The PDK used here is IHP SG13G2 with a modified .lib file: the timing, capacitance and power values were changed, while the .lef, .gds and wire RC files are unchanged. All results below are for the modified .lib, and differ from what the original PDK gives.

[src/rtl/fetch_ctrl.sv]
// Fetch controller between the PC register and decode: issues one instruction-memory request per fetch and presents the word to decode.
// Latency: request to id_valid is at least 2 cycles (grant, then read data). pc_next is combinational.
// Backpressure: the word is held while id_ready is low. With no enable on the PC register, pc_next == pc holds it.
//
// Ports:
//   clk, rst                       clock (rising edge), async active-high reset
//   pc / pc_next                   current pc in, next pc out (feeds the PC register)
//   imem_req/addr/gnt              request handshake (addr = pc)
//   imem_rvalid/rdata              in-order read data, one beat per granted request
//   id_valid/ready/instr/pc        registered instruction to decode
//   redirect_valid/target          taken branch/jump; target bits [1:0] forced to 0
// Optional build macro FETCH_CTRL_PERF_EN adds perf_fetched and perf_stalls counters.
module fetch_ctrl #(
    parameter int n   = 32,
    parameter int IW  = 32,
    parameter int INC = 4
) (
    input  logic          clk,
    input  logic          rst,
    input  logic [n-1:0]  pc,
    output logic [n-1:0]  pc_next,
    output logic          imem_req,
    output logic [n-1:0]  imem_addr,
    input  logic          imem_gnt,
    input  logic          imem_rvalid,
    input  logic [IW-1:0] imem_rdata,
    output logic          id_valid,
    input  logic          id_ready,
    output logic [IW-1:0] id_instr,
    output logic [n-1:0]  id_pc,
    input  logic          redirect_valid,
    input  logic [n-1:0]  redirect_target
`ifdef FETCH_CTRL_PERF_EN
    ,
    output logic [31:0]   perf_fetched,
    output logic [31:0]   perf_stalls
`endif
);

    localparam logic [2:0] S_IDLE  = 3'd0;
    localparam logic [2:0] S_REQ   = 3'd1;
    localparam logic [2:0] S_WAIT  = 3'd2;
    localparam logic [2:0] S_HOLD  = 3'd3;
    localparam logic [2:0] S_DRAIN = 3'd4;

    localparam logic [n-1:0] INC_N = n'(INC);

    logic [2:0] state;
    logic [2:0] state_d;
    logic       load;

    assign imem_req  = (state == S_REQ);
    assign imem_addr = pc;

    always_comb begin
        state_d = state;
        load    = 1'b0;
        pc_next = pc;
        case (state)
            S_IDLE: state_d = S_REQ;
            S_REQ: begin
                // A request granted in the same cycle as a redirect is still
                // outstanding; its response has to be swallowed in DRAIN.
                if (imem_gnt) state_d = redirect_valid ? S_DRAIN : S_WAIT;
            end
            S_WAIT: begin
                if (imem_rvalid) begin
                    if (redirect_valid) begin
                        state_d = S_REQ;
                    end else begin
                        load    = 1'b1;
                        pc_next = pc + INC_N;
                        state_d = S_HOLD;
                    end
                end else if (redirect_valid) begin
                    state_d = S_DRAIN;
                end
            end
            S_HOLD: begin
                if (redirect_valid || id_ready) state_d = S_REQ;
            end
            S_DRAIN: begin
                if (imem_rvalid) state_d = S_REQ;
            end
            default: state_d = S_IDLE;
        endcase
        if (redirect_valid) pc_next = {redirect_target[n-1:2], 2'b00};
        // The PC register keeps running during reset; keep it parked.
        if (rst) pc_next = pc;
    end

    always_ff @(posedge clk or posedge rst) begin
        if (rst) begin
            state    <= S_IDLE;
            id_valid <= 1'b0;
            id_instr <= '0;
            id_pc    <= '0;
        end else begin
            state    <= state_d;
            // HOLD is only ever entered by a load, so id_valid mirrors it.
            id_valid <= (state_d == S_HOLD);
            if (load) begin
                id_instr <= imem_rdata;
                id_pc    <= pc;
            end
        end
    end

`ifdef FETCH_CTRL_PERF_EN
    always_ff @(posedge clk or posedge rst) begin
        if (rst) begin
            perf_fetched <= '0;
            perf_stalls  <= '0;
        end else begin
            if (id_valid && id_ready) perf_fetched <= perf_fetched + 32'd1;
            if ((state == S_WAIT) || (state == S_DRAIN) || ((state == S_HOLD) && !id_ready))
                perf_stalls <= perf_stalls + 32'd1;
        end
    end
`endif

endmodule

[config.mk]
export PLATFORM = ihp-sg13g2
export DESIGN_NAME = fetch_ctrl
export DESIGN_NICKNAME = d
export VERILOG_FILES = /design/src/rtl/fetch_ctrl.sv
export SDC_FILE = /design/constraint.sdc
export NUM_CORES = 1
export LEC_CHECK = 0
export ABC_AREA = 0
export BUFFER_PORTS_ARGS = -buffer_cell sg13g2_buf_2
export CAP_MARGIN = 20
export CELL_PAD_IN_SITES_DETAIL_PLACEMENT = 0
export CELL_PAD_IN_SITES_GLOBAL_PLACEMENT = 1
export CORE_ASPECT_RATIO = 0.5
export CORE_MARGIN = 24
export CORE_UTILIZATION = 31
export CTS_CLUSTER_SIZE = 8
export DETAILED_ROUTE_END_ITERATION = 6
export LIB_FILES = /design/modified/sg13g2_stdcell_typ_1p20V_25C.lib
export PLACE_DENSITY = 0.84
export SYNTH_ARGS = -nofsm -noshare
export SYNTH_HDL_FRONTEND = slang
export SYNTH_SLANG_ARGS = --single-unit
[constraint.sdc]
create_clock -name clk -period 2.4 [get_ports clk]
set_input_delay 0 -clock clk [delete_from_list [all_inputs] [get_ports clk]]
set_output_delay 0 -clock clk [all_outputs]
set_load 0.01 [all_outputs]
[ihp-sg13g2_excerpts/config.mk]
# Some lines of ihp-sg13g2/config.mk
# A value set with ?= is a default, which the design's own settings replace.
export DONT_USE_CELLS += \
sg13g2_lgcp_1 \
sg13g2_sighold \
sg13g2_slgcp_1 \
sg13g2_dfrbp_2
export MIN_ROUTING_LAYER    ?= Metal2
export MAX_ROUTING_LAYER    ?= Metal5
[ihp-sg13g2_excerpts/tech.lef]
# Some lines of ihp-sg13g2/lef/sg13g2_tech.lef
LAYER Metal2
  TYPE ROUTING ;
  DIRECTION VERTICAL ;
  PITCH 0.48 ;
  WIDTH 0.20 ;
END Metal2
LAYER Metal3
  TYPE ROUTING ;
  DIRECTION HORIZONTAL ;
  PITCH 0.42 ;
  WIDTH 0.20 ;
END Metal3
LAYER Metal4
  TYPE ROUTING ;
  DIRECTION VERTICAL ;
  PITCH 0.48 ;
  WIDTH 0.20 ;
END Metal4
LAYER Metal5
  TYPE ROUTING ;
  DIRECTION HORIZONTAL ;
  PITCH 0.42 ;
  WIDTH 0.20 ;
END Metal5
# Some lines of ihp-sg13g2/lef/sg13g2_stdcell.lef
SITE CoreSite
  CLASS CORE ;
  SIZE 0.48 BY 3.78 ;
END CoreSite
[ihp-sg13g2_excerpts/setRC.tcl]
# Some lines of ihp-sg13g2/setRC.tcl
# Resistance in kohm and capacitance in pF, per um of wire. Final timing uses extracted values instead.
set_layer_rc -layer Metal2 -resistance 2.53519E-03 -capacitance 1.69121E-04
set_layer_rc -layer Metal3 -resistance 1.54329E-03 -capacitance 1.82832E-04
set_layer_rc -layer Metal4 -resistance 6.31424E-04 -capacitance 1.66454E-04
set_layer_rc -layer Metal5 -resistance 6.84051E-04 -capacitance 8.57431E-05
set_wire_rc -signal -resistance 2.07259E-03 -capacitance 1.73072E-04
set_wire_rc -clock -resistance 2.48603E-03 -capacitance 1.44812E-04
[ihp-sg13g2_excerpts/modified/cells.lib]
/* modified .lib: these are not the original PDK's values */
/* Excerpt of the modified library that the flow read. It holds, for a selection of cell families,
   the type with the most instances after synthesis of the first run. It also covers part of the
   worst setup path after layout of the first run. Some of that path's arcs have their delay table,
   with only the index points near the path's slews and loads. Of an arc's conditions, only those
   that set its delay on the path are kept. Further tables are examples, with their first few index
   points only. Everything else is left out. */
/* /design/modified/sg13g2_stdcell_typ_1p20V_25C.lib (modified) */
library (sg13g2_stdcell_typ_1p20V_25C) {
  delay_model : table_lookup;
  capacitive_load_unit (1,pf);
  leakage_power_unit : "1pW";
  time_unit : "1ns";
  voltage_unit : "1V";
  nom_voltage : 1.2;
  power_lut_template (POWER_7x7ds1) {
    variable_1 : input_transition_time;
    variable_2 : total_output_net_capacitance;
  }
  lu_table_template (TIMING_DELAY_7x7ds1) {
    variable_1 : input_net_transition;
    variable_2 : total_output_net_capacitance;
  }
  power_lut_template (passive_POWER_7x1ds1) {
    variable_1 : input_transition_time;
  }
  cell (sg13g2_a221oi_1) {
    area : 14.5152;
    pin (Y) {
      direction : "output";
      function : "!((A1*A2)+(B1*B2)+C1)";
      timing () {
        related_pin : "C1";
        timing_sense : negative_unate;
        timing_type : combinational;
        when : "(!A1 * !A2 * B1 * !B2)";
        cell_rise (TIMING_DELAY_7x7ds1) {
          index_1 ("0.0966, 0.174");
          index_2 ("0.001, 0.0234");
          values ( \
            "0.123142, 0.359048", \
            "0.150823, 0.403301" \
          );
        }
      }
    }
    pin (A1) {
      direction : "input";
      capacitance : 0.00326321;
      rise_capacitance : 0.00323537;
      fall_capacitance : 0.00329104;
    }
    pin (A2) {
      direction : "input";
      capacitance : 0.00330272;
      rise_capacitance : 0.00335584;
      fall_capacitance : 0.00324961;
    }
    pin (B1) {
      direction : "input";
      capacitance : 0.00321698;
      rise_capacitance : 0.00320783;
      fall_capacitance : 0.00322614;
    }
    pin (B2) {
      direction : "input";
      capacitance : 0.00332265;
      rise_capacitance : 0.00339378;
      fall_capacitance : 0.00325153;
    }
    pin (C1) {
      direction : "input";
      capacitance : 0.00314149;
      rise_capacitance : 0.00322671;
      fall_capacitance : 0.00305627;
    }
  }
  cell (sg13g2_a22oi_1) {
    area : 10.8486;
    cell_leakage_power : 318.001;
    pin (Y) {
      direction : "output";
      function : "!((A1*A2)+(B1*B2))";
    }
    pin (A1) {
      direction : "input";
      capacitance : 0.00341397;
      rise_capacitance : 0.00338863;
      fall_capacitance : 0.00343932;
    }
    pin (A2) {
      direction : "input";
      capacitance : 0.00340526;
      rise_capacitance : 0.00346177;
      fall_capacitance : 0.00334876;
    }
    pin (B1) {
      direction : "input";
      capacitance : 0.00334166;
      rise_capacitance : 0.00349256;
      fall_capacitance : 0.00319077;
    }
    pin (B2) {
      direction : "input";
      capacitance : 0.00331693;
      rise_capacitance : 0.00338667;
      fall_capacitance : 0.0032472;
    }
  }
  cell (sg13g2_and2_1) {
    area : 9.072;
    cell_leakage_power : 315.127;
    pin (X) {
      direction : "output";
      function : "(A*B)";
    }
    pin (A) {
      direction : "input";
      capacitance : 0.00239001;
      rise_capacitance : 0.00239171;
      fall_capacitance : 0.0023883;
    }
    pin (B) {
      direction : "input";
      capacitance : 0.00238395;
      rise_capacitance : 0.00243413;
      fall_capacitance : 0.00233378;
    }
  }
  cell (sg13g2_and2_2) {
    area : 10.8864;
    pin (X) {
      direction : "output";
      function : "(A*B)";
      timing () {
        related_pin : "A";
        timing_sense : positive_unate;
        timing_type : combinational;
        cell_rise (TIMING_DELAY_7x7ds1) {
          index_1 ("0.0186, 0.0966, 0.174");
          index_2 ("0.001, 0.0468");
          values ( \
            "0.0993176, 0.193487", \
            "0.143315, 0.238503", \
            "0.174805, 0.272297" \
          );
        }
      }
    }
    pin (A) {
      direction : "input";
      capacitance : 0.00238632;
      rise_capacitance : 0.00239008;
      fall_capacitance : 0.00238255;
    }
    pin (B) {
      direction : "input";
      capacitance : 0.00240003;
      rise_capacitance : 0.00245473;
      fall_capacitance : 0.00234533;
    }
  }
  cell (sg13g2_buf_1) {
    area : 7.2576;
    cell_leakage_power : 279.102;
    pin (X) {
      direction : "output";
      function : "A";
      internal_power () {
        related_pin : "A";
        rise_power (POWER_7x7ds1) {
          index_1 ("0.0186, 0.0966, 0.174");
          index_2 ("0.001, 0.0234, 0.039");
          values ( \
            "0.0054287, 0.0058182, 0.0058082", \
            "0.0051709, 0.00549015, 0.00556311", \
            "0.00520699, 0.00544119, 0.00544938" \
          );
        }
      }
    }
    pin (A) {
      direction : "input";
      capacitance : 0.00217285;
      rise_capacitance : 0.00220102;
      fall_capacitance : 0.00214469;
    }
  }
  cell (sg13g2_buf_2) {
    area : 9.072;
    pin (X) {
      direction : "output";
      function : "A";
      timing () {
        related_pin : "A";
        timing_sense : positive_unate;
        timing_type : combinational;
        cell_rise (TIMING_DELAY_7x7ds1) {
          index_1 ("0.3294, 0.6408");
          index_2 ("0.001, 0.0468, 0.078");
          values ( \
            "0.158904, 0.238906, 0.2837", \
            "0.208974, 0.299259, 0.343583" \
          );
        }
      }
    }
    pin (A) {
      direction : "input";
      capacitance : 0.00251449;
      rise_capacitance : 0.00255648;
      fall_capacitance : 0.0024725;
    }
  }
  cell (sg13g2_dfrbpq_1) {
    area : 48.9888;
    cell_leakage_power : 1322.24;
    pin (Q) {
      direction : "output";
      function : "IQ";
      timing () {
        related_pin : "CLK";
        timing_sense : non_unate;
        timing_type : rising_edge;
        cell_fall (TIMING_DELAY_7x7ds1) {
          index_1 ("0.0186, 0.0966");
          index_2 ("0.001, 0.0234, 0.039");
          values ( \
            "0.195942, 0.26558, 0.309538", \
            "0.243705, 0.313503, 0.357636" \
          );
        }
      }
    }
    pin (CLK) {
      direction : "input";
      capacitance : 0.0034621;
      rise_capacitance : 0.00371169;
      fall_capacitance : 0.00317091;
      internal_power () {
        rise_power (passive_POWER_7x1ds1) {
          index_1 ("0.0186, 0.0966, 0.174");
          values ( \
            "0.0141399, 0.0136454, 0.0136792" \
          );
        }
      }
    }
    pin (D) {
      direction : "input";
      capacitance : 0.00177452;
      rise_capacitance : 0.00176191;
      fall_capacitance : 0.00178715;
    }
    pin (RESET_B) {
      direction : "input";
      capacitance : 0.00635832;
      rise_capacitance : 0.00637074;
      fall_capacitance : 0.00634798;
    }
    ff (IQ,IQN) {
      clear : "RESET_B'";
      clocked_on : "CLK";
      next_state : "D";
    }
  }
  cell (sg13g2_inv_1) {
    area : 5.4432;
    cell_leakage_power : 74.3438;
    pin (Y) {
      direction : "output";
      function : "!(A)";
      timing () {
        related_pin : "A";
        timing_sense : negative_unate;
        timing_type : combinational;
        cell_rise (TIMING_DELAY_7x7ds1) {
          index_1 ("0.0186, 0.0966");
          index_2 ("0.001, 0.0234, 0.039");
          values ( \
            "0.0283793, 0.117158, 0.176829", \
            "0.0549701, 0.175783, 0.237832" \
          );
        }
      }
    }
    pin (A) {
      direction : "input";
      capacitance : 0.00344094;
      rise_capacitance : 0.00350304;
      fall_capacitance : 0.00337885;
    }
  }
  cell (sg13g2_mux2_1) {
    area : 18.144;
    cell_leakage_power : 440.947;
    pin (X) {
      direction : "output";
      function : "(!S*A0)+(S*A1)";
      timing () {
        related_pin : "A0";
        timing_sense : positive_unate;
        timing_type : combinational;
        cell_rise (TIMING_DELAY_7x7ds1) {
          index_1 ("0.0186, 0.0966");
          index_2 ("0.001, 0.0234");
          values ( \
            "0.101869, 0.192928", \
            "0.147661, 0.239148" \
          );
        }
      }
      internal_power () {
        related_pin : "S";
        rise_power (POWER_7x7ds1) {
          index_1 ("0.0186, 0.0966");
          index_2 ("0.001, 0.0234");
          values ( \
            "0.0147044, 0.0153209", \
            "0.0145564, 0.0151417" \
          );
        }
      }
    }
    pin (A0) {
      direction : "input";
      capacitance : 0.00289177;
      rise_capacitance : 0.00293593;
      fall_capacitance : 0.0028476;
    }
    pin (A1) {
      direction : "input";
      capacitance : 0.00299999;
      rise_capacitance : 0.00304398;
      fall_capacitance : 0.00295601;
    }
    pin (S) {
      direction : "input";
      capacitance : 0.00525232;
      rise_capacitance : 0.00530045;
      fall_capacitance : 0.00520419;
    }
  }
  cell (sg13g2_nand3_1) {
    area : 9.072;
    cell_leakage_power : 117.699;
    pin (Y) {
      direction : "output";
      function : "!(A*B*C)";
      timing () {
        related_pin : "A";
        timing_sense : negative_unate;
        timing_type : combinational;
        cell_rise (TIMING_DELAY_7x7ds1) {
          index_1 ("0.0186, 0.0966, 0.174");
          index_2 ("0.001, 0.0234");
          values ( \
            "0.0345851, 0.120673", \
            "0.0665472, 0.178697", \
            "0.0824074, 0.224806" \
          );
        }
      }
    }
    pin (A) {
      direction : "input";
      capacitance : 0.00276458;
      rise_capacitance : 0.00279911;
      fall_capacitance : 0.00273005;
    }
    pin (B) {
      direction : "input";
      capacitance : 0.00288911;
      rise_capacitance : 0.00299031;
      fall_capacitance : 0.00278791;
    }
    pin (C) {
      direction : "input";
      capacitance : 0.00286;
      rise_capacitance : 0.00297624;
      fall_capacitance : 0.00274377;
    }
  }
  cell (sg13g2_nor2_1) {
    area : 7.2576;
    cell_leakage_power : 153.408;
    pin (Y) {
      direction : "output";
      function : "!(A+B)";
    }
    pin (A) {
      direction : "input";
      capacitance : 0.00422655;
      rise_capacitance : 0.00418693;
      fall_capacitance : 0.00426616;
    }
    pin (B) {
      direction : "input";
      capacitance : 0.00405749;
      rise_capacitance : 0.00415995;
      fall_capacitance : 0.00395502;
    }
  }
  cell (sg13g2_nor2b_1) {
    area : 9.072;
    pin (Y) {
      direction : "output";
      function : "!(A+!B_N)";
      timing () {
        related_pin : "A";
        timing_sense : negative_unate;
        timing_type : combinational;
        cell_rise (TIMING_DELAY_7x7ds1) {
          index_1 ("0.0966, 0.174, 0.3294");
          index_2 ("0.001, 0.0234");
          values ( \
            "0.0722351, 0.252166", \
            "0.0875642, 0.293634", \
            "0.108472, 0.365788" \
          );
        }
      }
    }
    pin (A) {
      direction : "input";
      capacitance : 0.00406364;
      rise_capacitance : 0.00416636;
      fall_capacitance : 0.00396092;
    }
    pin (B_N) {
      direction : "input";
      capacitance : 0.00314964;
      rise_capacitance : 0.00319162;
      fall_capacitance : 0.00310768;
    }
  }
  cell (sg13g2_o21ai_1) {
    area : 9.072;
    cell_leakage_power : 188.694;
    pin (Y) {
      direction : "output";
      function : "!((A1+A2)*B1)";
      timing () {
        related_pin : "A1";
        timing_sense : negative_unate;
        timing_type : combinational;
        cell_rise (TIMING_DELAY_7x7ds1) {
          index_1 ("0.0186, 0.0966");
          index_2 ("0.001, 0.0234");
          values ( \
            "0.100931, 0.337677", \
            "0.143976, 0.386608" \
          );
        }
      }
    }
    pin (A1) {
      direction : "input";
      capacitance : 0.00323669;
      rise_capacitance : 0.00332561;
      fall_capacitance : 0.00314776;
    }
    pin (A2) {
      direction : "input";
      capacitance : 0.00320698;
      rise_capacitance : 0.00338644;
      fall_capacitance : 0.00302751;
    }
    pin (B1) {
      direction : "input";
      capacitance : 0.00308124;
      rise_capacitance : 0.00316764;
      fall_capacitance : 0.00299485;
    }
  }
  cell (sg13g2_or4_1) {
    area : 14.5152;
    cell_leakage_power : 196.092;
    pin (X) {
      direction : "output";
      function : "(A+B+C+D)";
      timing () {
        related_pin : "A";
        timing_sense : positive_unate;
        timing_type : combinational;
        cell_rise (TIMING_DELAY_7x7ds1) {
          index_1 ("0.0186, 0.0966, 0.174");
          index_2 ("0.001, 0.0234, 0.039");
          values ( \
            "0.10065, 0.204415, 0.27025", \
            "0.164839, 0.268376, 0.334234", \
            "0.209195, 0.314572, 0.38019" \
          );
        }
      }
    }
    pin (A) {
      direction : "input";
      capacitance : 0.00354535;
      rise_capacitance : 0.0035634;
      fall_capacitance : 0.00352731;
    }
    pin (B) {
      direction : "input";
      capacitance : 0.0034211;
      rise_capacitance : 0.00346918;
      fall_capacitance : 0.00337302;
    }
    pin (C) {
      direction : "input";
      capacitance : 0.00337621;
      rise_capacitance : 0.00344606;
      fall_capacitance : 0.00330639;
    }
    pin (D) {
      direction : "input";
      capacitance : 0.00326374;
      rise_capacitance : 0.0034066;
      fall_capacitance : 0.00312087;
    }
  }
}
Results with the modified .lib:
The excerpt's cells in the synthesized netlist of the first run
Cells by type: buf_1 (count 69, total area 500.8 um^2); dfrbpq_1 (count 68, total area 3331.2 um^2); mux2_1 (count 66, total area 1197.5 um^2); o21ai_1 (count 27, total area 244.9 um^2); nand3_1 (count 25, total area 226.8 um^2); a22oi_1 (count 18, total area 195.3 um^2); inv_1 (count 18, total area 98.0 um^2); nor2_1 (count 16, total area 116.1 um^2); and2_1 (count 14, total area 127.0 um^2); or4_1 (count 7, total area 101.6 um^2); a221oi_1 (count 6, total area 87.1 um^2); nor2b_1 (count 6, total area 54.4 um^2); buf_2 (count 2, total area 18.1 um^2); types not in the excerpt (15) (count 90, total area 952.6 um^2); total (count 432, total area 7251.5 um^2).

Worst setup path after layout of the first run, arc by arc
Extracted parasitics: loads include the wires, and delays are computed at the effective capacitance, not at the whole load.

Path type: register to output. Clock arrival at the launching flip-flop: 0.2889 ns.

Arc by arc: dfrbpq_1 (arc CLK -> Q, transitions rise -> fall, wire delay to the input 0.0000 ns, input slew 0.0281 ns, load 0.0336 pF, arc delay 0.2999 ns, arrival at the output 0.5888 ns); nor2b_1 (arc A -> Y, transitions fall -> rise, wire delay to the input 0.0005 ns, input slew 0.1375 ns, load 0.0157 pF, arc delay 0.2070 ns, arrival at the output 0.7963 ns); and4_2 (arc C -> X, transitions rise -> rise, wire delay to the input 0.0002 ns, input slew 0.1958 ns, load 0.0297 pF, arc delay 0.3447 ns, arrival at the output 1.1412 ns); buf_1 (arc A -> X, transitions rise -> rise, wire delay to the input 0.0006 ns, input slew 0.1150 ns, load 0.0300 pF, arc delay 0.1796 ns, arrival at the output 1.3214 ns); and2_2 (arc A -> X, transitions rise -> rise, wire delay to the input 0.0004 ns, input slew 0.1335 ns, load 0.0404 pF, arc delay 0.2408 ns, arrival at the output 1.5626 ns); a221oi_1 (arc B1 -> Y, transitions rise -> fall, wire delay to the input 0.0004 ns, input slew 0.1194 ns, load 0.0044 pF, arc delay 0.1381 ns, arrival at the output 1.7011 ns); a221oi_1 (arc C1 -> Y, transitions fall -> rise, wire delay to the input 0.0000 ns, input slew 0.1422 ns, load 0.0158 pF, arc delay 0.3020 ns, arrival at the output 2.0031 ns); buf_2 (arc A -> X, transitions rise -> rise, wire delay to the input 0.0004 ns, input slew 0.3531 ns, load 0.0138 pF, arc delay 0.1853 ns, arrival at the output 2.1888 ns).

Arrival time: 2.1889 ns. Required time: 2.4000 ns. Slack: 0.2111 ns.

Results with the modified .lib:
==> metrics.md, run 1 <==
| Metric | Value |
|---|---|
| Total GRT Usage | 7.574% |
| Yosys warns | 1 |
| Placed cell count | between 600 and 700 |
| Vias in the first global route | 4199 |
| Post-DRT Antenna Nets | 0 |
| CP Max Fanout | 8 |
| Bufs on Longest Clock Path | 2 |
| Final Core Density | between 40 and 50% |
| Synthesized area per cell | 16.79 µm² |
| CTS sink count | 68 |
| DR top layer | Metal5 |
| Tap Count | 0 |
| Die area | 41270 µm² |
| Pleak | between 1.5 and 2 µW |
| Post-route cell area | 10860 µm² |
| Outcome | complete, but fails checks |
| Worst IR Drop VDD | 5.887 mV |
| Int Pwr | ~4500 µW |
| FF-to-FF Start | state[2]$_DFF_PP0_ |
| Synth unique cells | 28 |
| Cell taking the most area after synthesis | dfrbpq_1 |
| Synthesized flop and latch total | 68 |
| Setup TNS | 0 ns |
| Largest stage delay on the critical path | approximately 0.34 ns |
| Routed vias/inst | ~5.7 |
| Slowest-stage cell, CP | and4_2 |
| Worst path required time | 2.40 ns |
| Metal3 wire len | roughly 7.7 mm |
| Area Overhead vs Synth | 49.79% |
| Power per Cell Area | between 500 and 600 nW/µm² |
| Initial antenna violation count | 0 |
| Sw Ratio | roughly a fifth |
| Most common cell after layout, fill and taps aside | buf_2 |
| Hold Crit Start | pc[22] |
| Reg clk slew, reported paths | ~0.03 ns |
| Die height | between 150 and 200 µm |
| Wl on Metal2 | 15.48 mm |
| IO buf count | approximately 230 |
| CP Class | reg2out |
| FILL cells | 1251 |
| Clock Skew | 0.01486 ns |
| First-pass GRT wire length | about 34 mm |
| Via count | 4105 |
| Share of layout cells above drive strength 1 | ~37% |
| Routed WL per cell | between 30 and 40 µm |
| Initial core utilization | between 30 and 40% |
| Nets | between 800 and 900 |
| Largest net degree at the start of global routing | 17 |
| Die Width | 264.3 µm |
| Max cap viols | 0 |
| Failing checks | fanout limit |
| CTS tree | done |
| Register area share after synthesis | between 40% and 50% |
| Final hold violation count | 0 |
| Most frequent cells in the layout | buf_2 (231), dfrbpq_1 (68), mux2_1 (66) |
| Crit path DAT | about 2.2 ns |
| Drt first pass iters | 4 |
| Critical path cell sequence | nor2b_1 > and4_2 > buf_1 > and2_2 > a221oi_1 > a221oi_1 > buf_2 |
| Core box area | about 22000 µm² |
| Number of buffers created by CTS | 17 |
| I/O pins | 232 |
| CTS H-tree depth | 4 |
| Reg power frac | between 50% and 60% |
| CP Capture Type | output pin |
| Post-synthesis net count | between 500 and 600 |
| Tcrit/Tclk final | between 90% and 100% |
| Dpl ws | between 0.4 and 0.5 ns |
| Delay-heaviest family, CP | simple AND/OR/NAND/NOR gates |
| Metal4 WL | roughly 870 µm |
| Final std cells w/o fill | around 720 |
| WL final | roughly 24 mm |
| Mapped Cells | roughly 430 |
| Clk Latency, worst-skew pair | about 0.30 ns |
| Clk pwr share | between 20% and 30% |
| Cell mode on critical path | a221oi_1 |
| Synth area leaders | dfrbpq_1 (46%), mux2_1 (17%), buf_1 (6.9%) |
| HP Class | in2reg |
| RSZ-0062 raised after global routing | false |
| Worst setup SP type | flip-flop |
| Post-DP Area | about 9000 µm² |
| Post-DP HPWL | about 19 mm |
| Slew Limit Fails | 0 |
| Mapped cell area | 7252 µm² |
| Max-fanout violation count | 1 |
| DR iter-0 viols | 324 |
| Combinational share of power | roughly a fifth |
| Setup ws final | between 0.2 and 0.25 ns |
| GP Congestion | 0.5323 |
| Relative max-transition margin | about 83% |
| Final setup viols | 0 |
| Min Tclk post-route | between 2 and 2.5 ns |
| Congestion Overflow GR | 0 |
| Worst-Margin Slew | between 0.4 and 0.5 ns |
| CTS root buffer | buf_8 |
| Std-Cell Rows | 27 |
| P_sw | roughly 1100 µW |
| Worst setup path start | state[2]$_DFF_PP0_ |
| DRC violations left | 0 |
| Crit path buf inv count | 2 |
| Ant. Diodes | 0 |
| Synth top area share | 45.94% |
| Fmax | between 400 and 500 MHz |
==> cell type report <==
class	instances	area [µm²]	share of cell area, %
timing repair buffer	329	3268	30.08
multi-input combinational	273	3242	29.85
sequential	68	3331	30.67
clock buffer	29	923.5	8.502
inverter	18	97.98	0.9020
==> timing repair <==
action / 4_1_cts / 5_1_grt
hold buffers: 49 / 1
resized for setup: 0 / 3
endpoints found under the setup margin: 0 / 7
endpoints found under the hold margin: 49 / 1
setup buffers: 0 / 4
==> logic make-up after synthesis <==
logic type	Yosys count	synth area share (%)
DFF	68	45.94
muxes	67	16.79
and+or+nand+nor	137	18.14
buffers and inverters	91	9.458
AOI/OAI and AO/OA	69	9.674
==> synth_stat cells <==
master     n
buf_8      1
mux2_2     1
nand4_1   11
buf_1     69
nand2_1   25
nor3_1     3
mux2_1    66
nor2b_1    6
or3_1      5
buf_2      2
dfrbpq_1  68
a22oi_1   18
nor4_1     8
buf_16     1
or2_1      2
a221oi_1   6
nor4_2     1
or4_1      7
a21oi_1   15
inv_1     18
and2_1    14
nor2_1    16
and4_1     6
o21ai_1   27
nand2b_1   5
nand3_1   25
and3_1     3
a21o_1     3
==> power by group through the flow <==
stage / combinational, µW / clock (µW) / sequential [µW]
6_report: 1160 / 1570 / 2830
5_1_grt: 1250 / 1640 / 2870
4_1_cts: 1170 / 1590 / 2830
3_5_place_dp: 1120 / 0 / 2850
2_1_floorplan: 522 / 0 / 2910
3_3_place_gp: 1110 / 0 / 2830
==> routing by layer <==
| layer | track usage [%] | vias to the layer above |
|---|---|---|
| Metal3 | 9.101 | 90 |
| Metal1 | - | 2115 |
| Metal5 | 0 | - |
| Metal4 | 0.2356 | 4 |
| Metal2 | 22.60 | 1896 |
==> metrics by stage <==
step / hold slack [ns] / power (µW)
2_1_floorplan: 0.06959 / 3427
3_5_place_dp: 0.1565 / 3965
4_1_cts: 0.002005 / 5585
5_1_grt: 0.005982 / 5756
6_report: 0.009366 / 5560
3_3_place_gp: 0.1621 / 3947
==> flip-flops by register name (all words and copies together) (netlist names) <==
| register | cells |
|---|---|
| id_instr | 32 |
| id_pc | 32 |
| id_valid | 1 |
| state | 3 |
==> final timing paths <==
| path | endpoint | slack (ns) | cells after the start |
|---|---|---|---|
| min in group asynchronous | id_pc[12]$_DFFE_PP0P_ | 0.22 | 2 |
| max | pc_next[17] | 0.21 | 7 |
| min | id_pc[22]$_DFFE_PP0P_ | 0.009 | 2 |
| max in group asynchronous | id_instr[10]$_DFFE_PP0P_ | 1.30 | 5 |
| min reg2reg | id_instr[0]$_DFFE_PP0P_ | 0.41 | 1 |
| max reg2reg | id_pc[21]$_DFFE_PP0P_ | 0.52 | 6 |
Power figures use the tool's default switching activity.
==> run 2: changes to the inputs <==
CORE_MARGIN = 35   (was 24)
Results with the modified .lib:
==> metrics.md, run 2 (same netlist as run 1, synthesis figures left out) <==
| Metric | Value |
|---|---|
| Outcome | complete, but fails checks |
| Failing checks | fanout limit |
| Setup TNS | 0 ns |
| Bufs on Longest Clock Path | 2 |
| Final setup viols | 0 |
| Fmax | 455.5 MHz |
| Number of buffers created by CTS | 17 |
| Max-fanout violation count | 1 |
| Tap Count | 0 |
| Worst setup SP type | flip-flop |
| Slew Limit Fails | 0 |
| Post-route cell area | between 10000 and 15000 µm² |
| Via count | between 4k and 5k |
| Share of layout cells above drive strength 1 | between 30% and 40% |
| CTS root buffer | buf_8 |
| Initial antenna violation count | 0 |
| Largest stage delay on the critical path | 0.36 ns |
| Placed cell count | 635 |
| Nets | slightly above 800 |
| IO buf count | around 230 |
| WL final | roughly 27 mm |
| Critical path cell sequence | nor2b_1 > and4_2 > buf_1 > and2_1 > a21oi_1 > or3_1 > buf_2 |
| CTS sink count | 68 |
| Crit path buf inv count | 2 |
| Clock Skew | ~0.0088 ns |
| Most common cell after layout, fill and taps aside | buf_2 |
| Die area | ~51000 µm² |
| HP Class | in2reg |
| Clk Latency, worst-skew pair | roughly 0.3 ns |
| Gr busiest metal | Metal2 |
| Power per Cell Area | between 500 and 600 nW/µm² |
| Critical Path Sink | pc_next[16] |
| Metal3 wire len | ~8 mm |
| CTS tree | done |
| CP Max Fanout | 8 |
| Std-Cell Rows | 27 |
| Die height | approximately 180 µm |
| Routed vias/inst | about 6.0 |
| CTS H-tree depth | 4 |
| Drt first pass iters | 4 |
| Worst setup path start | state[2]$_DFF_PP0_ |
| Metal3 usage | under 10% |
| Worst-Margin Slew | 0.5225 ns |
| Slowest-stage cell, CP | and4_2 |
| Largest net degree at the start of global routing | 17 |
| Reg clk slew, reported paths | 0.03 ns |
| CP Capture Type | output pin |
| Final hold violation count | 0 |
| Worst reg2reg path endpoint | id_pc[27]$_DFFE_PP0P_ |
| Final std cells w/o fill | 719 |
| CP Class | reg2out |
| Core box area | about 22000 µm² |
| Delay-heaviest family, CP | simple AND/OR/NAND/NOR gates |
| Die Width | 286.3 µm |
| Routed WL per cell | ~38 µm |
| Crit path depth | 7 |
| Total GRT Usage | slightly below 7% |
| Most frequent cells in the layout | buf_2 (231), dfrbpq_1 (68), mux2_1 (66) |
| Ant. Diodes | 0 |
| Worst IR Drop VDD | about 7.9 mV |
| Biggest registers after layout | id_instr x32, id_pc x32, state x3 |
| Worst path required time | roughly 2.4 ns |
| Post-DP HPWL | 21.84 mm |
| Metal2 Usage GRT | 21.36% |
| Min Tclk post-route | 2.195 ns |
| Area Overhead vs Synth | 50.34% |
| Post-DP Area | ~9100 µm² |
| Relative max-transition margin | between 70% and 80% |
| GP Congestion | a little over 0.5 |
| Tcrit/Tclk final | roughly nine tenths |
| I/O pins | about 230 |
| GR Metal4 Demand/Resource | less than 1% |
| FF-to-FF Start | state[2]$_DFF_PP0_ |
| Congestion Overflow GR | 0 |
| Max cap viols | 0 |
| Vias in the first global route | ~4.2k |
| RSZ-0062 raised after global routing | false |
| First-pass GRT wire length | 37.03 mm |
| Post-DRT Antenna Nets | 0 |
| Metal4 WL | around 1.1 mm |
| Pleak | roughly 1.6 µW |
| Dpl ws | approximately 0.51 ns |
| Crit path DAT | around 2.2 ns |
| Initial core utilization | between 30% and 40% |
| DR iter-0 viols | around 300 |
| DRC violations left | 0 |
| Cells on worst reg2reg path | 7 |
| R2R Setup Slk | roughly 0.52 ns |
| Setup ws final | about 0.2 ns |
| Wl on Metal2 | between 15 and 20 mm |
==> run 2: cell count changes in the layout (fill, tap and decap cells not counted), sizes merged <==
| cell | previous run | this run |
|---|---|---|
| dlygate4sd3 | 50 | 52 |
==> run 2: layout make-up <==
type	instances	area, µm²
clock buffer	29	923.5
fill	1278	11140
inverter	18	97.98
multi-input combinational	273	3241
sequential	68	3331
timing repair buffer	331	3309
==> run 2: layer usage <==
metal   share of wire [%]  vias up
Metal5                  0        -
Metal4                3.9        0
Metal3                 29      131
Metal2                 67     2037
Metal1                  -     2122
==> run 2: repair_timing <==
item / CTS / global route
setup endpoints to repair: 0 / 9
gates resized for setup: 0 / 2
hold buffers: 52 / 0
setup buffers: 0 / 3
hold endpoints to repair: 53 / 0
==> run 2: where the power goes <==
group          switching [µW]  internal [µW]  total [µW]
registers                 142           2690        2830
clock network             473           1120        1590
logic                     515            679        1190
==> run 2: worst min path at each step <==
stage,startpoint,to,slack [ns],depth (start not counted)
floorplan,pc[0],imem_addr[0],0.07,1
global placement,pc[0],imem_addr[0],0.16,2
detailed placement,pc[1],imem_addr[1],0.16,2
CTS,pc[9],id_pc[9]$_DFFE_PP0P_,0.004,2
global route,pc[23],id_pc[23]$_DFFE_PP0P_,0.004,2
finish,pc[28],id_pc[28]$_DFFE_PP0P_,0.01,2
==> run 2: through the flow <==
step	total power, µW	hold slack, ns	utilization, %
3_3_place_gp	3980	0.1586	41.28
3_5_place_dp	3999	0.1576	41.28
5_1_grt	5809	0.004089	49.46
4_1_cts	5652	0.003864	49.33
6_report	5615	0.01346	49.46
2_1_floorplan	3427	0.06959	-
==> run 3: changes to the inputs <==
ABC_AREA = 1   (was 0)
PLACE_DENSITY = 0.86   (was 0.84)
Results with the modified .lib:
==> metrics.md, run 3 <==
| Metric | Value |
|---|---|
| Initial antenna violation count | 0 |
| Die area | approximately 50000 µm² |
| Post-synthesis net count | between 500 and 600 |
| Biggest registers after layout | id_instr x32, id_pc x32, state x3 |
| Crit path DAT | 2.47 ns |
| Congestion Overflow GR | 0 |
| Bufs on Longest Clock Path | 2 |
| Synth area leaders | dfrbpq_1 (47%), mux2_1 (9.5%), nand2_1 (9.2%) |
| Outcome | complete, but fails checks |
| Worst-Margin Slew | roughly 0.44 ns |
| Cells on worst reg2reg path | 6 |
| Cell taking the most area after synthesis | dfrbpq_1 |
| Register area share after synthesis | between 40% and 50% |
| Number of buffers created by CTS | 17 |
| CTS sink count | 68 |
| Most frequent cells in the layout | buf_2 (244), nand2_1 (87), dfrbpq_1 (65) |
| Min Tclk post-route | 2.465 ns |
| CP Class | reg2out |
| Worst Hold Margin | around 0.0086 ns |
| Nets | between 800 and 900 |
| Tap Count | 0 |
| Worst setup SP type | flip-flop |
| RSZ-0062 raised after global routing | true |
| Routed vias/inst | between 5 and 6 |
| DR iter-0 viols | slightly below 300 |
| Sequential Area | around 3300 µm² |
| Vias in the first global route | approximately 4.3k |
| Placed cell count | approximately 700 |
| I/O pins | 232 |
| Worst reg2reg path endpoint | id_instr[19]$_DFFE_PP0P_ |
| Worst setup path start | state[2]$_DFF_PP0_ |
| Relative max-transition margin | about 83% |
| Post-DP HPWL | 21.78 mm |
| CTS H-tree depth | 4 |
| Pleak | between 1.5 and 2 µW |
| DRC violations left | 0 |
| Total GRT Usage | under 10% |
| R2R Setup Slk | between 0.6 and 0.7 ns |
| Yosys warns | 1 |
| HP Class | in2reg |
| Area Overhead vs Synth | 53.83% |
| FILL cells | approximately 1.3k |
| Synth unique cells | 28 |
| Synthesized flop and latch total | 68 |
| Reg clk slew, reported paths | 0.03 ns |
| Most common cell after layout, fill and taps aside | buf_2 |
| CTS root buffer | buf_8 |
| Fmax | between 400 and 500 MHz |
| Power per Cell Area | between 500 and 600 nW/µm² |
| IO buf count | approximately 230 |
| Synthesized area per cell | 14.43 µm² |
| Multi-input logic area | 3084 µm² |
| GR Metal4 Demand/Resource | 0% |
| Top cells by instance count after synthesis | nand2_1 (90), dfrbpq_1 (68), buf_1 (51) |
| Final setup viols | 5 |
| Metal3 usage | under 10% |
| Via count | 4423 |
| First-pass GRT wire length | between 30 and 40 mm |
| Max-fanout violation count | 1 |
| CP Max Fanout | 4 |
| Drt first pass iters | 5 |
| Largest net degree at the start of global routing | 17 |
| Die height | about 180 µm |
| Die Width | roughly 280 µm |
| FF-to-FF Start | state[2]$_DFF_PP0_ |
| Ant. Diodes | 0 |
| CTS tree | done |
| Post-DRT Antenna Nets | 0 |
| Core box area | around 22000 µm² |
| Share of layout cells above drive strength 1 | between 30% and 40% |
| Mapped Cells | 491 |
| Most common cell in the netlist | nand2_1 |
| Tcrit/Tclk final | 102.7% |
| Metal2 Usage GRT | a little over a fifth |
| Max cap viols | 0 |
| Setup ws final | -0.06532 ns |
| GP Congestion | 0.4988 |
| Failing checks | fanout limit, setup timing |
| Mapped cell area | just over 7000 µm² |
| Synth Flop Type | dfrbpq_1 |
| CP Capture Type | output pin |
| WL final | about 26 mm |
| Clock Skew | roughly 0.0095 ns |
| Critical Path Sink | pc_next[28] |
| Gr busiest metal | Metal2 |
| Final std cells w/o fill | 806 |
| Routed WL per cell | 32.64 µm |
| Slew Limit Fails | 0 |
| Initial core utilization | 32.50% |
| Worst path required time | between 2 and 2.5 ns |
| Synth top area share | a little under half |
| Clk Latency, worst-skew pair | around 0.30 ns |
| Worst IR Drop VDD | ~7.9 mV |
| Final hold violation count | 0 |
| Std-Cell Rows | 27 |
## run 3: changes by cell type after synthesis, sizes merged, moves of 6 or more
cell,change
buf,-19
and4,-6
mux2,-30
nor3,+6
inv,+33
a22oi,-18
nand2,+67
nor2,+35
a21oi,+17
and2,-13
or4,-7
o21ai,-7
nand3,+21
nor4,-6
## run 3: cell type report
type / count / area share, %
flip-flops and latches: 68 / 30.61
clock buffers: 29 / 8.473
repair buffers: 340 / 30.01
inverters: 51 / 2.597
multi-input cells: 318 / 28.30
## run 3: how the worst min path moves through the flow
stage                      start               endpoint  slack [ns]  depth (start not counted)
after floorplan            pc[0]           imem_addr[0]        0.07                          1
after global placement     pc[3]           imem_addr[3]        0.15                          2
after detailed placement  pc[29]          imem_addr[29]        0.15                          2
after CTS                 pc[26]  id_pc[26]$_DFFE_PP0P_       0.003                          2
after global routing      pc[10]  id_pc[10]$_DFFE_PP0P_        0.02                          2
final                     pc[26]  id_pc[26]$_DFFE_PP0P_       0.009                          2
## run 3: layer usage
layer / vias to the layer above / wire [µm]
Metal1: 2252 / -
Metal2: 2069 / 18460
Metal3: 102 / 7236
Metal4: 0 / 609
Metal5: - / 0
## run 3: cell families after synthesis
kind of cell           share of synthesized area (%)
AO/OA/AOI/OAI                                  7.401
buffers and inverters                          9.834
flip-flops                                     47.02
multiplexers                                   9.475
AND/OR/NAND/NOR                                26.27
## run 3: critical path, cell delays in order (launching register included)
cell and delay (ns):
dfrbpq_2 0.24, nor2_2 0.08, nand4_1 0.13, buf_2 0.12
nor3_2 0.11, buf_2 0.12, nand4_1 0.11, buf_2 0.12
nor3_2 0.08, buf_2 0.12, buf_1 0.09, nand4_1 0.14
buf_2 0.13, nor2b_2 0.08, buf_1 0.09, nand4_1 0.11
nand3_1 0.10, nand2_1 0.08, buf_2 0.11
## run 3: repair_timing
item	in CTS	in global routing
endpoints found under the hold margin	39	0
hold buffers	39	0
endpoints found under the setup margin	15	17
pin swaps	13	12
resized for setup	7	7
setup buffers	23	7
## run 3: through the flow
step	worst slack (ns)	util [%]	cell area, µm²	TNS, ns	power [µW]
after floorplan	0.2806	-	7087	0	3669
after CTS	-0.07004	49.69	10830	-0.2186	6027
final	-0.06532	50.00	10900	-0.1501	5996
after global placement	-0.05098	41.65	9079	-0.1324	4367
after global routing	-0.2786	50.00	10900	-2.334	6203
after detailed placement	-0.1525	41.65	9079	-0.6995	4398
## run 3: power breakdown
part           internal, µW  switching (µW)  total [µW]
clock network          1120             446        1560
logic                   695             683        1380
registers              2880             178        3050
total                  4690            1310        6000
